[src/rtl/arb_pkg.sv]
// Shared types and constants for the 8-way arbiter and its priority picker.
package arb_pkg;

    localparam int unsigned N    = 8;
    localparam int unsigned IdxW = 3;

    typedef enum logic {
        IDLE,
        GRANT
    } state_e;

    // Index one below i, wrapping 0 -> N-1; used as the next scan start after a grant ends.
    function automatic logic [IdxW-1:0] prev_idx(input logic [IdxW-1:0] i);
        return i - 1'b1;
    endfunction

endpackage

[src/rtl/prio_pick_8.sv]
// Combinational priority picker: scans req downward from ptr (wrapping) and
// returns the first set bit as a one-hot vector and as an index.
module prio_pick_8
    import arb_pkg::*;
(
    input  logic [N-1:0]    req_i,
    input  logic [IdxW-1:0] ptr_i,
    output logic [N-1:0]    pick_o,
    output logic [IdxW-1:0] index_o,
    output logic            any_o
);

    logic            found;
    logic [IdxW-1:0] cand;

    always_comb begin
        found   = 1'b0;
        cand    = '0;
        index_o = '0;
        for (int unsigned j = 0; j < N; j++) begin
            cand = ptr_i - IdxW'(j);
            if (!found && req_i[cand]) begin
                found   = 1'b1;
                index_o = cand;
            end
        end
        any_o  = found;
        pick_o = found ? (N'(1) << index_o) : '0;
    end

endmodule

[src/rtl/arb_rr_8.sv]
// 8-requester arbiter with round-robin or fixed priority, registered one-hot
// grant, and a MAX_HOLD timeout that revokes a grant held too long.
module arb_rr_8
    import arb_pkg::*;
#(
    parameter bit          RR       = 1'b1,
    parameter int unsigned MAX_HOLD = 16
) (
    input  logic            clk,
    input  logic            reset,
    input  logic [N-1:0]    req,
    output logic [N-1:0]    grant,
    output logic            busy,
    output logic [IdxW-1:0] owner,
    output logic            expire
);

    localparam logic [7:0] HoldMax = 8'(MAX_HOLD);

    state_e          state_q, state_d;
    logic [N-1:0]    grant_q, grant_d;
    logic [IdxW-1:0] owner_q, owner_d;
    logic            busy_q, busy_d;
    logic            expire_q, expire_d;
    logic [7:0]      hold_q, hold_d;
    logic [IdxW-1:0] ptr_q, ptr_d;

    logic [N-1:0]    pick;
    logic [IdxW-1:0] pick_idx;
    logic            pick_any;

    prio_pick_8 u_pick (
        .req_i   (req),
        .ptr_i   (ptr_q),
        .pick_o  (pick),
        .index_o (pick_idx),
        .any_o   (pick_any)
    );

    always_comb begin
        state_d  = state_q;
        grant_d  = grant_q;
        owner_d  = owner_q;
        busy_d   = busy_q;
        expire_d = 1'b0;
        hold_d   = hold_q;
        ptr_d    = ptr_q;
        unique case (state_q)
            IDLE: begin
                if (pick_any) begin
                    state_d = GRANT;
                    grant_d = pick;
                    owner_d = pick_idx;
                    busy_d  = 1'b1;
                    // Counts cycles with grant high, so the first grant cycle is 1.
                    hold_d  = 8'd1;
                end
            end
            GRANT: begin
                if (!req[owner_q] || hold_q >= HoldMax) begin
                    // Release takes precedence: expire only when the owner still requests.
                    expire_d = req[owner_q];
                    state_d  = IDLE;
                    grant_d  = '0;
                    owner_d  = '0;
                    busy_d   = 1'b0;
                    hold_d   = '0;
                    ptr_d    = RR ? prev_idx(owner_q) : IdxW'(N - 1);
                end else begin
                    hold_d = hold_q + 8'd1;
                end
            end
        endcase
    end

    always_ff @(posedge clk) begin
        if (reset) begin
            state_q  <= IDLE;
            grant_q  <= '0;
            owner_q  <= '0;
            busy_q   <= 1'b0;
            expire_q <= 1'b0;
            hold_q   <= '0;
            ptr_q    <= IdxW'(N - 1);
        end else begin
            state_q  <= state_d;
            grant_q  <= grant_d;
            owner_q  <= owner_d;
            busy_q   <= busy_d;
            expire_q <= expire_d;
            hold_q   <= hold_d;
            ptr_q    <= ptr_d;
        end
    end

    assign grant  = grant_q;
    assign owner  = owner_q;
    assign busy   = busy_q;
    assign expire = expire_q;

endmodule

[config.mk]
export PLATFORM = ihp-sg13g2
export DESIGN_NAME = arb_rr_8
export DESIGN_NICKNAME = d
export VERILOG_FILES = /design/src/rtl/arb_pkg.sv /design/src/rtl/prio_pick_8.sv /design/src/rtl/arb_rr_8.sv
export SDC_FILE = /design/constraint.sdc
export NUM_CORES = 1
export LEC_CHECK = 0
export CAP_MARGIN = 10
export CORE_ASPECT_RATIO = 0.8
export CORE_MARGIN = 20
export CORE_UTILIZATION = 60
export CTS_CLUSTER_SIZE = 6
export DETAILED_ROUTE_END_ITERATION = 16
export DONT_BUFFER_PORTS = 1
export GPL_TIMING_DRIVEN = 0
export PLACE_DENSITY = 0.74
export SLEW_MARGIN = 20
export SYNTH_ARGS = -nofsm -noshare
export SYNTH_HDL_FRONTEND = slang
export SYNTH_SLANG_ARGS = --single-unit
[constraint.sdc]
create_clock -name clk -period 2 [get_ports clk]
set_input_delay 0.4 -clock clk [delete_from_list [all_inputs] [get_ports clk]]
set_output_delay 0.4 -clock clk [all_outputs]
set_load 0.02 [all_outputs]
==> results list, run 1 <==
- Number of clock sinks: 22
* Total net switching power: 0.000554 W
- After synthesis, flip-flops and latches occupy 29.8% of the total area.
- The run finished, with violations left.
- Routability-driven placement finished with a final weighted congestion of 0.472.
- Cell internal power dissipation: 0.00113 W
* Clock tree from TritonCTS: done
* Core region area: 5550 µm²
- Post-CTS Hold Fix Bufs: 0
* Worst r2r path cells: 12
- In the routed design, unresolved DRC markers number 0.
- Summed over all nets, the half-perimeter wirelength after detailed placement is 5.60 mm.
- Setup violations remaining at the end of the flow were counted as 2.
- The biggest area contributor in the post-synthesis netlist is dfrbpq_1.
* Portion of total power attributed to the clock network: 11.4%
- Data required time of the critical path: 2.08 ns
- In the final routing, the length of wire on Metal2 measures 3.64 mm.
* Filler cells: 249
* Maximum level of the CTS H-tree: 2
* Largest net degree at the start of global routing: 9
- From synthesis to final layout, the design area changed by 18.0%.
* Most numerous cell types in the synthesized netlist: nand2_1 (27), dfrbpq_1 (22), o21ai_1 (20), nor2_1 (15), and2_1 (13)
* Area contributors post-synth: dfrbpq_1 (30%), mux4_1 (12%), mux2_1 (6.0%), nand2_1 (5.4%), o21ai_1 (5.0%)
- For the finished layout, the period the worst path requires is 2.00 ns.
- CP Class: in2reg
- Of the total power, registers draw 43.5%.
- During I/O placement, the number of pins put on the boundary was 23.
* Violated checks: negative setup slack
- After synthesis, the largest area contributor takes up 29.8% of total cell area.
- First-pass GRT wire length: 11.6 mm
* Rel. slew slack: 88.7%
* Synth warnings: 1
- The die is 127 µm wide.
- Post-layout util: 76.8%
* Number of library cell types mapped by synthesis: 36
* Via total after detailed routing: 2,017
- Area of the mapped netlist: 3610 µm²
* Worst path setup slack after routing: -0.00126 ns
- For this run the aggregate overflow at the end of global routing stands at 0.
- Hold timing on the final database bottoms out at a slack of 0.259 ns.
- Hold Crit Class: in2reg
- Capturing element type of the critical path: flop
* Average wire per cell in the routed design: 25.9 µm
* Number of buffers created by CTS: 5
* Power after layout: 0.00169 W
- Final Net Count: 313
- Counting flops and latches in the post-synthesis netlist gives 22.
* Tapcells inserted: 0
* Cell at the root of the clock tree: buf_4
- The detailed router finished its first iteration with 185 violations.
* Transition time of the tightest slew-check pin: 0.282 ns
- The finished cells cover 4260 µm².
- Layout cell share with drive strength beyond 1: 16.8%
* Total iterations of the first detailed-routing run: 4
- Overall Global Routing Usage: 7.18%
- Dividing the detail-routed via count by the number of cells gives 6.66.
- Final number of hold-violating endpoints: 0
* Cell count after synthesis: 236
* Clock latency on the worst-skew pair: 0.19 ns
* Count of pins over their slew limit: 0
* Critical path fanouts, max: 8
- WHS Path Cells: 1
- In the finished design, the share of the clock period the worst path needs comes to 100%.
- Summing all placed instances gives a cell area of 3870 µm².
* Die extent in y: 109 µm
- For this block, the routed nets add up to 7.86 mm of wire.
* Peak Freq: 500 MHz
- Number of global-route vias before repair: 1,884
- The clock passes through at most 2 buffers.
- Reported leakage power: 107 nW
* Max VDD drop: 7.02 mV
* CP arrival: 2.08 ns
- After detailed routing, the Metal4 layer carries 667 µm of wire.
* Port-buffer cells: 0
- Pins over their fanout limit: 0
- Initial standard-cell utilization of the core: 65.1%
* Amount of wire on Metal3 after detailed routing: 3.54 mm
- Clock transition at the registers of the reported paths: 0.04 ns
* Worst-case clock skew: 0.00310 ns
- Post-route antenna net violation count: 0
* Relative contribution of combinational cells to total power: 45.2%
- In the synthesized netlist the dominant register cell turns out to be dfrbpq_1.
* Number of diodes added for antenna fixing: 0
- Synthesized area divided by synthesized cell count: 15.3 µm²
- Max-cap check violation count: 0
- Area enclosed by the die boundary: 13,900 µm²
- For this design the ratio of total power to cell area is 396 nW/µm².
* Std-Cell Rows: 17
- Among all cell types in the netlist, the one instantiated most often is nand2_1.
- In this run switching power makes up 32.8% of total power.
- The initial antenna violation count came to 0.
- Type of element launching the critical path: input port
-- cell type report --
type                            count  area, µm²  area share (%)
Tie cell                           22        160            3.75
Clock inverter                      2       10.9           0.255
Multi-Input combinational cell    185       2280            53.5
Clock buffer                        5       72.6            1.70
Sequential cell                    22       1080            25.3
Timing Repair Buffer               39        361            8.47
Buffer                             16        229            5.36
Inverter                           12       68.9            1.62
-- worst max-delay path: stages --
cell and delay, ns:
buf_2 0.07, buf_1 0.16, mux2_2 0.19, mux2_2 0.17, a21o_2 0.17, buf_1 0.09
nor4_2 0.21, nor4_1 0.09, a22oi_1 0.16, buf_1 0.12, a221oi_1 0.10, a21o_1 0.14
-- routing by layer --
metal	track usage [%]	up-vias	share of wire [%]
Metal1	-	992	-
Metal2	17.4	902	46
Metal3	11.9	121	45
Metal4	0	2	8.5
Metal5	0	-	0.13
-- stage by stage --
| step | worst slack, ns | instances | setup TNS [ns] |
|---|---|---|---|
| 6_report | -0.00126 | 303 | -0.00227 |
| 5_1_grt | -0.0876 | 303 | -0.572 |
| 4_1_cts | 0.00393 | 283 | 0 |
| 3_5_place_dp | -0.286 | 271 | -2.98 |
| 3_3_place_gp | -0.00874 | 257 | -0.0220 |
| 2_1_floorplan | 0.242 | 257 | 0 |
-- kinds of logic after synthesis --
kind of cell,after synthesis,synth area share (%)
AO/OA/AOI/OAI,54,15.9
XOR/XNOR,7,2.81
buffers and inverters,28,8.09
flip-flops,22,29.8
multiplexers,24,18.2
other,1,0.201
AND/OR/NAND/NOR,100,25.0
-- worst paths after layout --
check                         from                      to  slack [ns]
max                         req[4]   grant[1]$_SDFFE_PP0P_      -0.001
min                          reset  hold_q[4]$_SDFFE_PP0P_        0.26
max reg2reg  ptr_q[1]$_SDFFE_PP1P_   grant[1]$_SDFFE_PP0P_        0.05
min reg2reg     state_q$_SDFF_PP0_  hold_q[0]$_SDFFE_PP0P_        0.34
-- cell usage in the layout, fill, tap and decap left out, types with 2 or more instances in the layout --
cell | netlist | final
or3_1 | 2 | 2
mux4_1 | 11 | 11
a221oi_1 | 6 | 6
nand2_2 | 0 | 2
nand2_1 | 27 | 25
inv_2 | 0 | 2
nor3_1 | 9 | 7
mux2_1 | 12 | 10
nor3_2 | 2 | 4
and3_1 | 2 | 2
and2_1 | 13 | 13
nand3_1 | 7 | 7
or2_1 | 5 | 5
buf_8 | 3 | 5
xor2_1 | 2 | 2
nand3b_1 | 3 | 3
inv_1 | 12 | 12
nor2_1 | 15 | 14
nor4_2 | 1 | 2
a22oi_1 | 8 | 8
nor4_1 | 6 | 5
buf_4 | 1 | 11
buf_1 | 2 | 28
o21ai_1 | 20 | 20
nand2b_1 | 3 | 2
nand4_1 | 3 | 3
tiehi | 1 | 22
a21o_1 | 7 | 7
a21oi_1 | 11 | 11
xnor2_1 | 5 | 5
dfrbpq_1 | 22 | 21
mux2_2 | 1 | 3
buf_2 | 9 | 15
-- power by group through the flow --
stage | Combinational, W | Clock (W) | Sequential [W]
6_report | 0.000763 | 0.000192 | 0.000734
2_1_floorplan | 0.000512 | 0 | 0.000727
4_1_cts | 0.000641 | 0.000199 | 0.000737
3_3_place_gp | 0.000603 | 0 | 0.000743
5_1_grt | 0.000821 | 0.000213 | 0.000741
3_5_place_dp | 0.000623 | 0 | 0.000744
-- flip-flops by register name, indices dropped and copies added (netlist names) --
| register | flops |
|---|---|
| busy | 1 |
| expire | 1 |
| grant | 8 |
| hold_q | 5 |
| owner | 3 |
| ptr_q | 3 |
| state_q | 1 |
-- timing repair --
item	4_1_cts	5_1_grt
setup buffers	5	20
endpoints found under the setup margin	18	14
pin swaps	3	12
gates resized for setup	7	22
Note: power is estimated with default switching activity, not from simulation.
==> run 2: changes to the inputs <==
==> constraint.sdc (replaced) <==
create_clock -name clk -period 2 [get_ports clk]
set_input_delay 0.4 -clock clk [delete_from_list [all_inputs] [get_ports clk]]
set_output_delay 0.4 -clock clk [all_outputs]
set_load 0.05 [all_outputs]
==> run 2 against run 1 <==
Compared with the run above:
- the run still ends with negative setup slack unresolved
- worst setup slack worse by 0.0040 ns
- non-clock buffer count shrank 3
- count of clock-buffer cells in the layout unchanged
- core utilization is 0.33 points lower
- worst hold slack better by 0.00057 ns
- via count decreased by 2.6%
- combinational power fell by 3.1%
- sequential power is 6.4% higher
- cell count down 0.99%
- critical path type unchanged
- largest cell class unchanged
==> results list, run 2 (synthesis results as in run 1) <==
- Data required time of the critical path: 2.06 ns
- Power per standard cell area: 403 nW/µm²
* Pins over their fanout limit: 0
- Worst-case clock skew: 0.00256 ns
- I/O Pins: 23
- CTS saw 22 sinks.
- Leaving out fill and tap cells, the most frequent cells in the layout are nand2_1 (26), buf_1 (25), tiehi (22).
- The H-tree was split into 2 levels.
* Antenna violations before repair: 0
* Count of pins over their slew limit: 0
- Cell with the biggest individual delay on the critical path: nor4_2
- Largest net degree at the start of global routing: 9
- Clock-pin slew was measured on the worst setup and hold paths at 0.04 ns.
- Max VDD drop: 4.95 mV
- After the first detailed-routing iteration, the DRC count stood at 101.
* Clock latency on the worst-skew pair: 0.19 ns
- Reported leakage power: 109 nW
- Max-cap check violation count: 0
- Core region area: 5550 µm²
- Hold repair after CTS inserted 0 buffers.
* Final number of hold-violating endpoints: 0
- The floorplan step set the die width to 127 µm.
- Detailed routing inserted a total of 1,965 vias.
- For the pin with the worst max-slew slack, the measured transition is 0.356 ns.
- Of the cells placed in the final design, the portion with a size suffix greater than 1 is 16.7%.
* Port-buffer cells: 0
- The die covers 13,900 µm².
- For this configuration, the core starts out at a cell density of 65.1%.
- Violated checks: negative setup slack
* Routed wire length: 7.56 mm
- Ratio of final minimum period to clock period: 100%
- Half-perimeter wire length after placement: 5.60 mm
* Tapcells inserted: 0
- Total iterations of the first detailed-routing run: 4
- Worst r2r path cells: 10
- TritonCTS built the clock tree.
* Post-route antenna net violation count: 0
* Power after layout: 0.00171 W
- The repair_antennas step left the layout with diodes totalling 0.
* Clock tree buffer depth: 2
* CP Buf/Inv Count: 3
- The critical path goes through buf_2 -> buf_2 -> mux2_1 -> nor3_1 -> nor3_2 -> buf_1 -> nor4_2 -> nor3_1 -> a22oi_1 -> nand3_1 -> o21ai_1.
- Run status: finished, violations left
- In the routed design, unresolved DRC markers number 0.
* Average vias per placed instance: 6.55
* Worst path setup slack after routing: -0.00522 ns
* Final estimated routing congestion in global placement: 0.472
- Dividing the detail-routed wire length by the instance count gives 25.2 µm.
- Type of element launching the critical path: input port
* First-pass GRT wire length: 11.6 mm
- On the critical path the largest part of the delay comes from simple AND/OR/NAND/NOR gates.
- Final setup vio count: 2
* Std-Cell Rows: 17
- Counting I/O delays and the setup requirement, the final critical path takes 2.01 ns.
- Rel. slew slack: 85.8%
- Global route overflow: 0
- Counting the buffers created by CTS gives 5.
- The critical path is of the in2reg type.
- Cell at the root of the clock tree: buf_4
- STA classifies the critical path endpoint as a flop.
- Overall Global Routing Usage: 7.18%
- Along the worst hold path, the cell count comes to 1.
* Final Net Count: 310
* Critical path fanouts, max: 8
- Peak Freq: 499 MHz
* Post-route cell area: 4240 µm²
- At the worst endpoint, the arrival time is 2.06 ns.
* Number of global-route vias before repair: 1,884
- Critical path depth: 11
* Layout area overhead: 17.5%
* Number of flip-flops under the largest register name: 8
* Leading cell type in the layout, fill and taps excluded: nand2_1
* Biggest cell delay along the critical path: 0.25 ns
- Die extent in y: 109 µm
* Final total negative setup slack: -0.00653 ns
- Placement-stage cell area: 3870 µm²
* Hold Crit Class: in2reg
[run 2: cell types whose count changed in the layout (fill, tap and decap cells not counted), sizes merged]
cell  before  now
buf       60   57
[run 2: stage by stage]
| step | cells | worst slack [ns] | util [%] | hold WS (ns) |
|---|---|---|---|---|
| floorplan | 257 | 0.242 | - | 0.315 |
| detailed placement | 271 | -0.288 | 69.6 | 0.328 |
| global route | 300 | -0.0500 | 76.4 | 0.246 |
| finish | 300 | -0.00522 | 76.4 | 0.260 |
| CTS | 283 | 0.00198 | 72.1 | 0.254 |
| global placement | 257 | -0.00874 | 67.8 | 0.329 |
[run 2: repair_timing]
item                                    CTS  global route
endpoints found under the setup margin   18            14
pin swaps                                 3            14
setup buffers                             5            17
gates resized for setup                   7            23
[run 2: area by class of cell]
type | instances | area [µm²]
Buffer | 16 | 229
Clock buffer | 5 | 72.6
Clock inverter | 2 | 10.9
Fill cell | 244 | 1310
Inverter | 12 | 68.9
Multi-Input combinational cell | 185 | 2280
Sequential cell | 22 | 1080
Tie cell | 22 | 160
Timing Repair Buffer | 36 | 343
[run 2: worst paths after layout]
check / startpoint / to / slack [ns]
min: reset / hold_q[4]$_SDFFE_PP0P_ / 0.26
max: req[6] / grant[7]$_SDFFE_PP0P_ / -0.005
max reg2reg: ptr_q[1]$_SDFFE_PP1P_ / grant[7]$_SDFFE_PP0P_ / 0.04
min reg2reg: state_q$_SDFF_PP0_ / hold_q[0]$_SDFFE_PP0P_ / 0.34
[run 2: routing by layer]
layer | wire length (µm) | share of wire (%) | GRT usage, % | up-vias
Metal4 | 401 | 5.3 | 0 | 2
Metal2 | 3640 | 48 | 17.4 | 895
Metal3 | 3500 | 46 | 11.9 | 83
Metal5 | 17 | 0.22 | 0 | -
Metal1 | - | - | - | 985
[run 2: report_power, final]
part           internal, W  switching, W  total [W]
clock            0.0000951     0.0000947   0.000190
sequential        0.000671      0.000110   0.000781
combinational     0.000358      0.000381   0.000739
total              0.00112      0.000585    0.00171
[run 2: worst reg2reg max path, delay by kind of cell, from the launching register on]
kind	cells	stage delay [ns]
mux	2	0.36
buf+inv	2	0.17
flops	1	0.22
compound gates	3	0.52
simple gates	3	0.56
==> run 3: changes to the inputs <==
- CORE_UTILIZATION: 60 -> 55
- PLACE_DENSITY: 0.74 -> 0.69
==> run 3 against run 2 <==
Compared with the run above:
- the flow now finishes without violations
- core utilization fell by 8.0 points
- clock power barely moved
- via count fell by 5.2%
- fmax rose by 4.3%
- worst hold slack improved by 0.0027 ns
- critical path depth rose by 1
- first-iteration DRC count rose by 23%
- final area fell by 0.98%
- global-route usage fell by 0.30 points
- count of clock-buffer cells in the layout did not move
- register-to-register slack improved by 0.04 ns
- largest cell class unchanged
==> results list, run 3 (synthesis results as in run 1) <==
* Run status: finished, final reports clean
- Std-Cell Rows: 18
* Overall Global Routing Usage: 6.88%
* Tapcells inserted: 0
* Max VDD drop: 2.83 mV
- Core region area: 6140 µm²
* Placement-stage cell area: 3870 µm²
- The floorplan step defined a die boundary enclosing 14,700 µm².
- Measured along the y axis, the die boundary spans 112 µm.
* Maximum level of the CTS H-tree: 2
- The routed design uses 3.50 mm of Metal3 wire.
* Relative contribution of combinational cells to total power: 42.9%
- Count of pins over their slew limit: 0
- DRC viols: 0
* Setup repair after global routing missed its margin: true
- For this design the top-level I/O count stands at 23.
- Total net switching power: 0.000574 W
- The root buffer cell chosen for the clock tree is buf_4.
- Routed length on Metal2: 3.46 mm
- Global route overflow: 0
* Transition time of the tightest slew-check pin: 0.345 ns
- Net switching fraction of the power: 33.9%
* Metal4 wire length: 259 µm
- For the final database, setup skew stands at 0.00282 ns.
- Setup violations remaining at the end of the flow were counted as 0.
* Overall die width: 131 µm
- Power per standard cell area: 403 nW/µm²
* Layout area overhead: 16.3%
- Number of global-route vias before repair: 1,905
- Port-buffer cells: 0
- The worst pin sits at a relative slew slack of 86.2%.
- At the later pin of the worst-skew pair, clock insertion delay measures 0.19 ns.
- Max-cap check violation count: 0
- The library cell used most frequently in the layout, excluding fill and tap cells, is nand2_1.
- Clock tree from TritonCTS: done
* Total iterations of the first detailed-routing run: 4
* CP Class: in2reg
* Final estimated routing congestion in global placement: 0.492
- Via total after detailed routing: 1,862
* Number of buffers created by CTS: 5
* Peak Freq: 520 MHz
* Cell internal power dissipation: 0.00112 W
- Commonest non-fill, non-tap cells in the layout: nand2_1 (27), buf_1 (24), tiehi (22)
- The routed design has 7.24 mm of wire.
- Clock-pin slew was measured on the worst setup and hold paths at 0.04 ns.
- Half-perimeter wire length after placement: 5.57 mm
- The clock network accounts for 11.1% of the total power.
- Ratio of final minimum period to clock period: 96.1%
* Average wire per cell in the routed design: 24.1 µm
- The clock passes through at most 2 buffers.
* Power after layout: 0.00170 W
- The clock period could shrink to 1.92 ns.
- Once detail routing completed, the nets flagged for antenna violations numbered 0.
* Antenna violations before repair: 0
- Pins over their fanout limit: 0
- STA classifies the critical path startpoint as an input port.
- Number of clock sinks: 22
- Capturing element type of the critical path: flop
- The number of antenna diodes in the final layout is 0.
- The hold violation count in the final report came to 0.
- Critical path fanouts, max: 8
* Post-route cell area: 4200 µm²
- Of the total power, registers draw 46.0%.
- Data required time of the critical path: 2.05 ns
- Entering global routing, the biggest net connects 9 pins.
* Initial standard-cell utilization of the core: 58.8%
- The register with the most flip-flops in the layout has 8 of them.
- The first global-routing pass estimated 11.5 mm of wire.
- Final total negative setup slack: 0 ns
- Summed over all cells, the static leakage comes to 137 nW.
- After the last flow step, the layout net total stands at 310.
* Layout cell share with drive strength beyond 1: 16.3%
- For the worst setup path, the data arrival time is 1.98 ns.
- Hold Crit Class: in2reg
* Drt first-iter violations: 124
- Using the TritonRoute via totals, the vias-per-cell ratio works out to 6.21.
-- run 3: layout make-up --
type,instances,area (µm²)
clock buffer,5,72.6
sequential,22,1080
fill,335,1940
timing repair buffer,36,307
multi-input combinational,185,2280
tie,22,160
buffer,16,229
clock inverter,2,10.9
inverter,12,67.1
-- run 3: stage by stage --
step | worst slack (ns) | hold slack, ns | utilization, % | std cells
2_1_floorplan | 0.242 | 0.315 | - | 257
3_3_place_gp | -0.0500 | 0.330 | 61.3 | 257
3_5_place_dp | -0.308 | 0.332 | 63.0 | 271
4_1_cts | 0.0319 | 0.259 | 65.5 | 284
5_1_grt | -0.0473 | 0.246 | 68.4 | 300
6_report | 0.0774 | 0.263 | 68.4 | 300
-- run 3: power by group through the flow --
stage | clock network [W] | logic, W | registers [W]
final | 0.000189 | 0.000727 | 0.000780
after global routing | 0.000211 | 0.000790 | 0.000787
after CTS | 0.000193 | 0.000649 | 0.000785
after detailed placement | 0 | 0.000626 | 0.000791
after global placement | 0 | 0.000607 | 0.000790
after floorplan | 0 | 0.000512 | 0.000773
-- run 3: final timing paths --
| path | from | endpoint | cells past startpoint | slack, ns |
|---|---|---|---|---|
| max | req[5] | grant[5]$_SDFFE_PP0P_ | 12 | 0.08 |
| min | reset | hold_q[4]$_SDFFE_PP0P_ | 1 | 0.26 |
| max reg2reg | ptr_q[1]$_SDFFE_PP1P_ | grant[5]$_SDFFE_PP0P_ | 12 | 0.08 |
| min reg2reg | state_q$_SDFF_PP0_ | hold_q[0]$_SDFFE_PP0P_ | 3 | 0.35 |
-- run 3: per-layer routing --
metal   part of all wire, %  vias to the layer above  GRT usage, %
Metal1                    -                      990             -
Metal2                   48                      827          16.3
Metal3                   48                       43          11.9
Metal4                  3.6                        2             0
Metal5                 0.14                        -             0
-- run 3: what timing repair did --
action | CTS | global route
setup buffers | 6 | 16
hold buffers | 0 | 0
setup endpoints to repair | 18 | 12
pin swaps | 5 | 13
resized for setup | 10 | 12
gates cloned | 0 | 0
-- run 3: worst max-delay path: stages --
cell and delay [ns]:
buf_2 0.07, buf_1 0.15, mux4_1 0.24, mux2_1 0.18, or2_1 0.14, o21ai_1 0.14, buf_2 0.12, a21oi_2 0.06
a22oi_1 0.10, buf_2 0.13, nand3_1 0.12, o21ai_1 0.11
